<file path="src/rtl/instr_fetch_unit.sv">
// instr_fetch_unit: fetches one instruction word per request from the PC's
// next address over an imem req/ack handshake, loads it into the instruction
// register and pulses pcen so the PC commits exactly the fetched address.
// Optional feature macro: IFETCH_TIMEOUT_EN enables the ack timeout / bus_err path.
module instr_fetch_unit #(
    parameter int ADDR_W      = 32,
    parameter int DATA_W      = 32,
    parameter int TIMEOUT_CYC = 255
) (
    input  logic              clk,
    input  logic              rst_n,
    input  logic              fetch_start,
    input  logic              flush,
    input  logic [ADDR_W-1:0] pc_addr,
    output logic              pcen,
    output logic              imem_req,
    output logic [ADDR_W-1:0] imem_addr,
    input  logic [DATA_W-1:0] imem_rdata,
    input  logic              imem_ack,
    output logic [DATA_W-1:0] ir,
    output logic              ir_valid,
    output logic              fetch_busy,
    output logic              fetch_done,
    output logic              addr_err,
    output logic              bus_err
);

    typedef enum logic [1:0] {
        IDLE,
        REQ,
        DONE,
        ERR
    } state_t;

    state_t state;
    state_t state_next;
    logic   flush_pend;
    logic   timeout_hit;
    logic   start_ok;
    logic   start_bad;
    logic   drop_fetch;

    // The 8-bit wait counter cannot represent a limit outside 1..255.
    if (TIMEOUT_CYC < 1 || TIMEOUT_CYC > 255) begin : g_bad_timeout
        $error("instr_fetch_unit: TIMEOUT_CYC must be in 1..255");
    end

    assign start_ok   = (state == IDLE) && fetch_start && !flush && (pc_addr[1:0] == 2'b00);
    assign start_bad  = (state == IDLE) && fetch_start && !flush && (pc_addr[1:0] != 2'b00);
    assign drop_fetch = flush || flush_pend;
    assign fetch_busy = (state != IDLE);

    // State register; reset drops any in-flight request immediately.
    always_ff @(posedge clk or negedge rst_n) begin
        if (!rst_n) begin
            state <= IDLE;
        end else begin
            state <= state_next;
        end
    end

    // Next-state and handshake outputs; a flush in DONE suppresses the commit.
    always_comb begin
        state_next = state;
        imem_req   = 1'b0;
        pcen       = 1'b0;
        fetch_done = 1'b0;
        case (state)
            IDLE: begin
                if (start_ok) begin
                    state_next = REQ;
                end else if (start_bad) begin
                    state_next = ERR;
                end
            end
            REQ: begin
                imem_req = 1'b1;
                if (imem_ack) begin
                    state_next = drop_fetch ? IDLE : DONE;
                end else if (timeout_hit) begin
                    state_next = ERR;
                end
            end
            DONE: begin
                pcen       = !flush;
                fetch_done = !flush;
                state_next = IDLE;
            end
            ERR: begin
                if (flush) begin
                    state_next = IDLE;
                end
            end
            default: state_next = IDLE;
        endcase
    end

    // Address capture, instruction register, pending flush and alignment error.
    always_ff @(posedge clk or negedge rst_n) begin
        if (!rst_n) begin
            imem_addr  <= '0;
            ir         <= '0;
            ir_valid   <= 1'b0;
            addr_err   <= 1'b0;
            flush_pend <= 1'b0;
        end else begin
            case (state)
                IDLE: begin
                    if (start_ok) begin
                        imem_addr  <= pc_addr;
                        ir_valid   <= 1'b0;
                        flush_pend <= 1'b0;
                    end
                    if (start_bad) begin
                        addr_err <= 1'b1;
                    end
                end
                REQ: begin
                    if (flush) begin
                        flush_pend <= 1'b1;
                    end
                    if (imem_ack && !drop_fetch) begin
                        ir <= imem_rdata;
                    end
                end
                DONE: begin
                    if (!flush) begin
                        ir_valid <= 1'b1;
                    end
                end
                ERR: begin
                    if (flush) begin
                        addr_err <= 1'b0;
                    end
                end
                default: ;
            endcase
        end
    end

`ifdef IFETCH_TIMEOUT_EN
    logic [7:0] wait_cnt;

    assign timeout_hit = (state == REQ) && !imem_ack && (wait_cnt == 8'(TIMEOUT_CYC - 1));

    // Count REQ cycles without ack; an ack in the limit cycle wins over the timeout.
    always_ff @(posedge clk or negedge rst_n) begin
        if (!rst_n) begin
            wait_cnt <= '0;
            bus_err  <= 1'b0;
        end else begin
            if (start_ok) begin
                wait_cnt <= '0;
            end else if ((state == REQ) && !imem_ack) begin
                wait_cnt <= wait_cnt + 8'd1;
            end
            if (timeout_hit) begin
                bus_err <= 1'b1;
            end else if ((state == ERR) && flush) begin
                bus_err <= 1'b0;
            end
        end
    end
`else
    assign timeout_hit = 1'b0;
    assign bus_err     = 1'b0;
`endif

endmodule
</file>
<file path="config.mk">
export PLATFORM = asap7
export DESIGN_NAME = instr_fetch_unit
export DESIGN_NICKNAME = d
export VERILOG_FILES = /design/src/rtl/instr_fetch_unit.sv
export SDC_FILE = /design/constraint.sdc
export NUM_CORES = 1
export LEC_CHECK = 0
export ABC_AREA = 1
export BUFFER_PORTS_ARGS = -buffer_cell BUFx4_ASAP7_75t_R
export CORE_MARGIN = 1.2
export CORE_UTILIZATION = 24
export CORNER = WC
export CTS_CLUSTER_SIZE = 16
export DETAILED_ROUTE_END_ITERATION = 12
export GPL_ROUTABILITY_DRIVEN = 0
export PLACE_DENSITY = 0.51
export RECOVER_POWER = 50
export SLEW_MARGIN = 20
export SYNTH_ARGS = -nofsm -noshare
export SYNTH_HDL_FRONTEND = slang
export SYNTH_SLANG_ARGS = --single-unit
</file>
<file path="constraint.sdc">
# times in ps, capacitances in fF
create_clock -name clk -period 370 [get_ports clk]
set_input_delay 18.5 -clock clk [delete_from_list [all_inputs] [get_ports clk]]
set_output_delay 18.5 -clock clk [all_outputs]
set_load 10 [all_outputs]
</file>
After elaboration in Yosys (flattened, before gate mapping)
Index checks and enable logic that the tools add are counted.
{"block": "totals", "regBits": 69, "inputBits": 69, "wordCells": 53, "output_inout_bits": 71}
{"block": "classes", "n_reduce_logical": 21, "muxes": 16, "n_eq_ne": 10}
{"cell": "2-bit inequality test (second input constant)", "n": 6}
{"cell": "3-bit AND reduction", "n": 4}
{"cell": "2-bit 2-to-1 mux", "n": 5}
{"cell": "2-bit nonzero test", "n": 5}
{"cell": "2-bit one-hot mux with 4 select lines", "n": 1}
{"cell": "1-bit 2-to-1 mux", "n": 7}
{"cell": "1-bit one-hot mux with 2 select lines", "n": 3}
{"cell": "1-bit logical AND", "n": 5}
{"cell": "2-bit equality test (second input constant)", "n": 2}
{"cell": "2-bit logical NOT", "n": 2}
{"cell": "2-bit AND reduction", "n": 2}
{"cell": "3-bit inequality test (second input constant)", "n": 1}
{"cell": "2-bit by 1-bit equality test with 1-bit output (second input constant)", "n": 1}
{"cell": "1-bit logical NOT", "n": 2}
{"cell": "1-bit logical OR", "n": 1}

Depth between registers and ports, before layout
Gate-level depths: netlist (run 1).
{"block": "depth", "word_depth": 7, "depth_mapped": 8, "ltp_nobuf": 6}

Least setup slack after synthesis (run 1)
Ideal clock, no wire load.
{"block": "synth_path", "path_kind": "register to register", "startpoint": "register state[1]", "endpoint": "register imem_addr[13]", "arrival_ps": 392.1, "period_less_slack_ps": 429.8, "stages_incl_launch_ff": 7, "n_path_buf": 1, "required_time_ps": 332.4, "setup_time_ps": 37.6, "path_slack_ps": -59.8, "cell_sequence": "DFFASRHQNx1 NAND2x2 INVx2 NAND2x2 BUFx2 OAI21x1 NAND2x2"}
{"block": "synth_between", "elab_chain_cells": 5}
{"item": "start, declared", "line_no": "35", "source": "state_t state;"}
{"item": "start signal, assigned", "line_no": "58", "source": "state <= state_next;"}
{"item": "2-bit logical NOT *", "line_no": "48, 107"}
{"item": "1-bit logical AND (3 in a row)", "line_no": "48", "source": "assign start_ok = (state == IDLE) && fetch_start && !flush && (pc_addr[1:0] == 2'b00);"}
{"item": "2-bit AND reduction (no source line) *"}
{"item": "end signal, assigned", "line_no": "110", "source": "imem_addr <= pc_addr;"}
{"item": "end, declared", "line_no": "17", "source": "output logic [ADDR_W-1:0] imem_addr,"}
Mark *: on every way between the ends. The rest lies on a longest branch, timed or not.
A chain may end at the register's enable or synchronous reset.

Worst setup path in the final report (run 1)
{"block": "layout_path", "startpoint": "register state[1]", "endpoint": "register ir[12]"}
{"block": "layout_between", "elab_chain_cells": 2}
{"item": "2-bit by 1-bit equality test with 1-bit output", "line_no": "107", "source": "case (state)"}
{"item": "2-bit AND reduction (no source line)"}
{"item": "end signal, assigned", "line_no": "123", "source": "ir <= imem_rdata;"}
{"item": "end, declared", "line_no": "20", "source": "output logic [DATA_W-1:0] ir,"}
No other way between the ends.

==> results of run 1 <==
[per-layer routing]
metal,vias to the layer above,share of wire,wire (um)
M6,0,0,0
M5,0,0.039,54
M4,60,0.099,136
M7,-,0,0
M1,1753,-,-
M2,2361,0.40,557
M3,189,0.46,631
[layout make-up]
type                            count  area [sq um]  area share
Timing Repair Buffer              306         29.17      0.3097
Multi-Input combinational cell    217         27.50      0.2919
Sequential cell                    69         26.16      0.2777
Inverter                           73         3.251     0.03451
Tap cell                          110         3.208     0.03405
Tie cell                           70         3.062     0.03250
Clock buffer                       12         1.531     0.01625
Clock inverter                      4        0.3208    0.003405
[worst min path at each step]
stage	startpoint	end	slack, ps
final	rst_n	imem_addr[1]	9
after CTS	rst_n	ir[17]	2
after global routing	rst_n	ir[17]	4
after floorplan	rst_n	addr_err	-10
after detailed placement	imem_rdata[31]	ir[31]	61
after global placement	imem_rdata[26]	ir[26]	61
[cells by family (layout without fill, tap and decap cells)]
family          after synthesis  count (layout)  synth area share
compound gates               36              36           0.07605
other cells                   2              70          0.001579
simple gates                181             181            0.3529
flops                        69              69            0.4721
buf+inv                      91             395           0.09737
[power by group through the flow]
stage | Sequential (mW) | Clock [mW] | Combinational (mW)
after floorplan | 0.306 | 0 | 0.583
after global placement | 0.306 | 0 | 0.778
after detailed placement | 0.306 | 0 | 0.781
after CTS | 0.301 | 0.134 | 0.817
after global routing | 0.306 | 0.140 | 0.874
final | 0.301 | 0.130 | 0.843
[synth_stat cells]
| cell type | number |
|---|---|
| AND2x2 | 1 |
| AND3x1 | 1 |
| AOI21x1 | 2 |
| BUFx12f | 4 |
| BUFx2 | 7 |
| BUFx3 | 7 |
| DFFASRHQNx1 | 69 |
| INVx1 | 71 |
| INVx2 | 2 |
| NAND2x1 | 107 |
| NAND2x2 | 56 |
| NOR2x1 | 7 |
| NOR2x2 | 4 |
| NOR3x1 | 3 |
| OA21x2 | 1 |
| OA22x2 | 1 |
| OAI21x1 | 32 |
| OR2x2 | 1 |
| OR3x1 | 1 |
| TIEHIx1 | 1 |
| TIELOx1 | 1 |
[worst max-delay path, delay by kind of cell (launching register included)]
family,cells,cell delay (ps)
buf+inv,4,136
flops,1,98
simple gates,5,103
[sequential cells by signal, summed over array words and instances, names as in the netlist]
signal / flops
ir_valid: 1
imem_addr: 32
state: 2
addr_err: 1
flush_pend: 1
ir: 32
[through the flow]
stage / hold WS (ps) / utilization
after floorplan: -9.748 / -
after detailed placement: 61.48 / 0.3466
after global routing: 3.916 / 0.4195
after CTS: 2.137 / 0.4016
final: 8.599 / 0.4195
after global placement: 60.52 / 0.3466
[what timing repair did]
| item | in CTS | in global routing |
|---|---|---|
| cloned | 0 | 4 |
| endpoints found under the hold margin | 105 | 0 |
| setup endpoints to repair | 5 | 69 |
| setup buffers | 2 | 7 |
| pin swaps | 0 | 32 |
| hold buffers | 130 | 0 |
==> results.py, run 1 <==
metrics = {
    "floorplanning": {
        "die-area_sq_um": 309.5,
        "fp.dieW_um": 17.59,
        "initial_core_util": 0.2468,
        "die_h_um": 17.59,
        "core_sq_um": 224.5,
        "row_count": 55,
        "ios": 140,
    },
    "sta": {
        "max_freq_mhz": 2691,
        "setup_viol": 2,
        "setup_tns_ps": -1.591,
        "drv_slew": 0,
        "setup_slack_ps": -1.552,
        "hold_viol": 0,
        "fin_crit_ps": 371.6,
        "max_slew_margin": 0.1310,
        "finClkSkew_ps": 5.934,
        "rsz0062_at_grt": "yes",
        "fin_crit_sh": 1.004,
        "tightest_slew_ps": 278.1,
    },
    "global_route": {
        "grt_max_degree": 41,
        "grt-ovfl-total": 0,
        "m4_usage": 0.02612,
        "grt_pass1_vias": 4463,
        "top_usage_layer": "M2",
        "use_m3": 0.1047,
        "grt_pass1_wl_um": 2211,
        "track_usage": 0.05593,
        "grt_use_m2": 0.1262,
    },
    "final_layout": {
        "nets": 815,
        "layout_commonest_cell": "BUFx4",
        "syn_to_final_growth_pct": 70.03,
        "final_cell_mix": "BUFx4 (144), BUFx2 (140), NAND2x2 (116), INVx1 (70)",
        "fillerInstances": 1096,
        "fin_cells": 861,
        "stdcell_area_sq_um": 94.20,
        "antenna-diode-count": 0,
        "drive_above_1_share": 0.6019,
    },
    "pwr": {
        "powerDensity_nw_per_um2": 13520,
        "p_sw_frac": 0.5009,
        "switchingPower_uw": 637.9,
        "p_comb_frac": 0.662,
        "leakage_nw": 1112,
        "clockPowerShare": 0.102,
        "p_seq_frac": 0.237,
        "ir_worst_vdd_uv": 3771,
        "p_int_uw": 634.6,
        "fin_total_pwr_mw": 1.274,
    },
    "critical_path": {
        "crit_fanout": 7,
        "r2r_end": "ir[12]",
        "crit_slowest_cell": "DFFASRHQNx1",
        "startpoint_type": "flop",
        "crit_path_start": "state[1]",
        "cp-endpoint": "ir[12]",
        "slowest_delay_ps": 98,
        "crit_required_ps": 432,
        "reg2reg_slack_ps": -2,
        "reg2regPathDepth": 9,
        "crit_path_end_kind": "flop",
        "arrival_ps": 434,
        "crit_chain": "BUFx3 > BUFx6f > NAND2x2 > NOR2x2 > NAND2x2 > BUFx6f > BUFx12f > NAND2x2 > NAND2x1",
        "path_common_cell": "NAND2x2",
        "r2r_start": "state[1]",
        "crit_type": "reg2reg",
    },
    "run": {
        "drv_cap": 0,
    },
    "outcome": {
        "status": "finished with violations",
        "failed_checks": "setup timing",
    },
    "route": {
        "drt_iter0_markers": 55,
        "drt-total-wl_um": 1380,
        "ant_nets": 0,
        "vias": 4363,
        "dr.pass1.iters": 2,
        "drc": 0,
        "vias_per_cell": 5.067,
        "post_drt_wl_per_cell_um": 1.603,
    },
    "synthesis": {
        "synth-seq-cells": 69,
        "synth_top_area_cell": "DFFASRHQNx1",
        "yosys_warnings": 1,
        "ys_top_cells_by_area": "DFFASRHQNx1 (47%), NAND2x1 (17%), NAND2x2 (15%)",
        "synth_area_per_cell_sq_um": 0.1462,
        "yosysSeqAreaShare": 0.4721,
        "syn-cell-area_sq_um": 55.40,
        "ys_types": 21,
        "synthCells": 379,
        "synth.top_cell.area_share": 0.4721,
    },
    "clock_tree": {
        "tritoncts": "built",
        "cts.sinks": 69,
        "insertion_delay_ps": 91,
        "clk_pin_slew_worst_paths_ps": 36,
        "cts_made_buffers": 9,
        "root_buffer": "BUFx4",
        "clk_path_buf_depth": 2,
        "h-tree-depth": 3,
    },
    "placed_design": {
        "dp_cells": 702,
        "portBuffers": 138,
        "dp_hpwl_um": 1008,
        "place_ws_ps": 5.522,
        "dpl_cell_area_sq_um": 77.83,
    },
    "hold_path": {
        "min_path_type": "in2async",
    },
}
No activity file was read; power rests on OpenSTA's default activity.
==> run 2, diff against run 1 <==
--- a/config.mk
+++ b/config.mk
@@ -19,3 +19,4 @@
 export SYNTH_ARGS = -nofsm -noshare
 export SYNTH_HDL_FRONTEND = slang
 export SYNTH_SLANG_ARGS = --single-unit
+export TNS_END_PERCENT = 20
==> run 2 against run 1 <==
Against the previous run:
- the run now ends clean
- combinational power is 5.5% lower
- design area shrank 6.5%
- clock skew is 0.46 ps lower
- power shrank 3.7%
- setup slack better by 12 ps
- sequential power about the same
- first-iteration DRC count is 11% higher
- flip-flop and latch count unchanged
- worst hold slack better by 4.1 ps
- critical endpoint is now ir[29]
==> results.py, run 2 (synthesized netlist as in run 1, its figures left out) <==
metrics = {
    "outcome": {
        "status": "finished clean",
    },
    "critical_path": {
        "r2r_start": "state[0]",
        "path_common_cell": "NAND2x1",
        "slowest_delay_ps": 97,
        "crit_fanout": 19,
        "arrival_ps": 424,
        "crit_slowest_cell": "DFFASRHQNx1",
        "startpoint_type": "flop",
        "reg2reg_slack_ps": 10,
        "crit_type": "reg2reg",
        "crit_chain": "BUFx3 > INVx1 > NAND2x1 > NOR2x1 > NAND2x1 > BUFx10 > NAND2x1 > NAND2x1",
        "r2r_end": "ir[29]",
        "crit_path_end_kind": "flop",
        "crit_required_ps": 435,
        "reg2regPathDepth": 8,
    },
    "sta": {
        "setup_slack_ps": 10.35,
        "fin_crit_ps": 359.7,
        "drv_slew": 0,
        "max_freq_mhz": 2780,
        "hold_viol": 0,
        "max_slew_margin": 0.03684,
        "setup_viol": 0,
        "finClkSkew_ps": 5.477,
        "rsz0062_at_grt": "yes",
        "tightest_slew_ps": 308.2,
        "fin_crit_sh": 0.9720,
    },
    "floorplanning": {
        "fp.dieW_um": 17.59,
        "die_h_um": 17.59,
        "core_sq_um": 224.5,
        "row_count": 55,
        "initial_core_util": 0.2468,
        "ios": 140,
        "die-area_sq_um": 309.5,
    },
    "route": {
        "drt-total-wl_um": 1295,
        "ant_nets": 0,
        "vias_per_cell": 5.115,
        "vias": 4353,
        "post_drt_wl_per_cell_um": 1.522,
        "drt_iter0_markers": 61,
        "drc": 0,
        "dr.pass1.iters": 3,
    },
    "placed_design": {
        "dpl_cell_area_sq_um": 75.70,
        "portBuffers": 138,
        "place_ws_ps": 7.151,
        "dp_hpwl_um": 979.3,
    },
    "hold_path": {
        "holdCritStartpoint": "imem_rdata[3]",
        "hold-path-endpoint": "ir[3]",
        "min_path_type": "in2reg",
        "min_path_cells": 5,
    },
    "final_layout": {
        "layout_commonest_cell": "BUFx2",
        "final_cell_mix": "BUFx2 (153), BUFx4 (134), NAND2x1 (107), INVx1 (70)",
        "top_regs": "imem_addr x32, ir x32, state x2",
        "stdcell_area_sq_um": 88.05,
        "drive_above_1_share": 0.5128,
        "multi_input_area_sq_um": 23.88,
        "fillerInstances": 1085,
        "nets": 805,
        "seq_area_sq_um": 26.16,
        "antenna-diode-count": 0,
        "syn_to_final_growth_pct": 58.92,
    },
    "clock_tree": {
        "cts_made_buffers": 9,
        "clk_path_buf_depth": 2,
        "clk_pin_slew_worst_paths_ps": 39,
        "insertion_delay_ps": 91,
        "tritoncts": "built",
        "cts.sinks": 69,
        "root_buffer": "BUFx4",
        "h-tree-depth": 3,
    },
    "pwr": {
        "p_sw_frac": 0.5041,
        "p_comb_frac": 0.650,
        "leakage_nw": 978.6,
        "switchingPower_uw": 617.9,
        "p_int_uw": 607.0,
        "fin_total_pwr_mw": 1.226,
        "p_seq_frac": 0.246,
        "clockPowerShare": 0.104,
        "powerDensity_nw_per_um2": 13920,
        "ir_worst_vdd_uv": 4566,
    },
    "run": {
        "drv_cap": 0,
    },
    "global_route": {
        "grt_pass1_wl_um": 2130,
        "grt-ovfl-total": 0,
        "grt_max_degree": 43,
        "track_usage": 0.05370,
        "grt_pass1_vias": 4480,
    },
}
==> run 2: cell count changes in the layout (fill, tap and decap cells not counted), sizes merged <==
cell  change
BUF      -10
==> run 2: worst max path at each step <==
stage               startpoint       endpoint  slack (ps)  cells after the start
global placement      state[1]  imem_addr[20]          10                      7
global route          state[0]         ir[29]          -6                      8
floorplan             state[1]     flush_pend         -56                      6
finish                state[0]         ir[29]          10                      8
CTS                   state[1]  imem_addr[17]          -1                      8
detailed placement    state[0]         ir[29]           7                      7
==> run 2: through the flow <==
| step | std cells | TNS (ps) | hold WS [ps] | util |
|---|---|---|---|---|
| 2_1_floorplan | 447 | -2530 | -9.748 | - |
| 3_3_place_gp | 699 | 0 | 61.18 | 0.3371 |
| 3_5_place_dp | 699 | 0 | 61.44 | 0.3371 |
| 4_1_cts | 847 | -2.864 | 0.4238 | 0.3901 |
| 5_1_grt | 851 | -42.91 | 5.215 | 0.3921 |
| 6_report | 851 | 0 | 12.75 | 0.3921 |
==> run 2: cell type report <==
| type | instances | area share |
|---|---|---|
| timing repair buffer | 296 | 0.3030 |
| sequential | 69 | 0.2971 |
| multi-input combinational | 217 | 0.2712 |
| inverter | 73 | 0.03676 |
| tap | 110 | 0.03643 |
| tie | 70 | 0.03477 |
| clock buffer | 12 | 0.01672 |
| clock inverter | 4 | 0.003974 |
==> run 2: critical path: cells and delay by family, from the launching register on <==
| family | cells | cell delay [ps] |
|---|---|---|
| buf+inv | 3 | 105 |
| simple gates | 5 | 120 |
| flops | 1 | 97 |
==> run 2: power by group through the flow <==
stage	Combinational, mW	Clock [mW]	Sequential [mW]
finish	0.797	0.128	0.301
global placement	0.769	0	0.310
detailed placement	0.772	0	0.310
global route	0.826	0.137	0.305
CTS	0.804	0.131	0.302
floorplan	0.579	0	0.306
==> run 2: routing by layer <==
layer	routed length (um)	vias up	GRT usage
M7	0	-	0
M6	0	0	0
M5	62	0	0.02087
M4	132	76	0.02460
M3	601	220	0.1033
M2	499	2324	0.1156
M1	-	1733	-
==> run 2: timing repair <==
item | 4_1_cts | 5_1_grt
hold endpoints to repair | 107 | 12
pin swaps | 0 | 1
setup endpoints to repair | 4 | 55
hold buffers | 129 | 2
setup buffers | 3 | 2
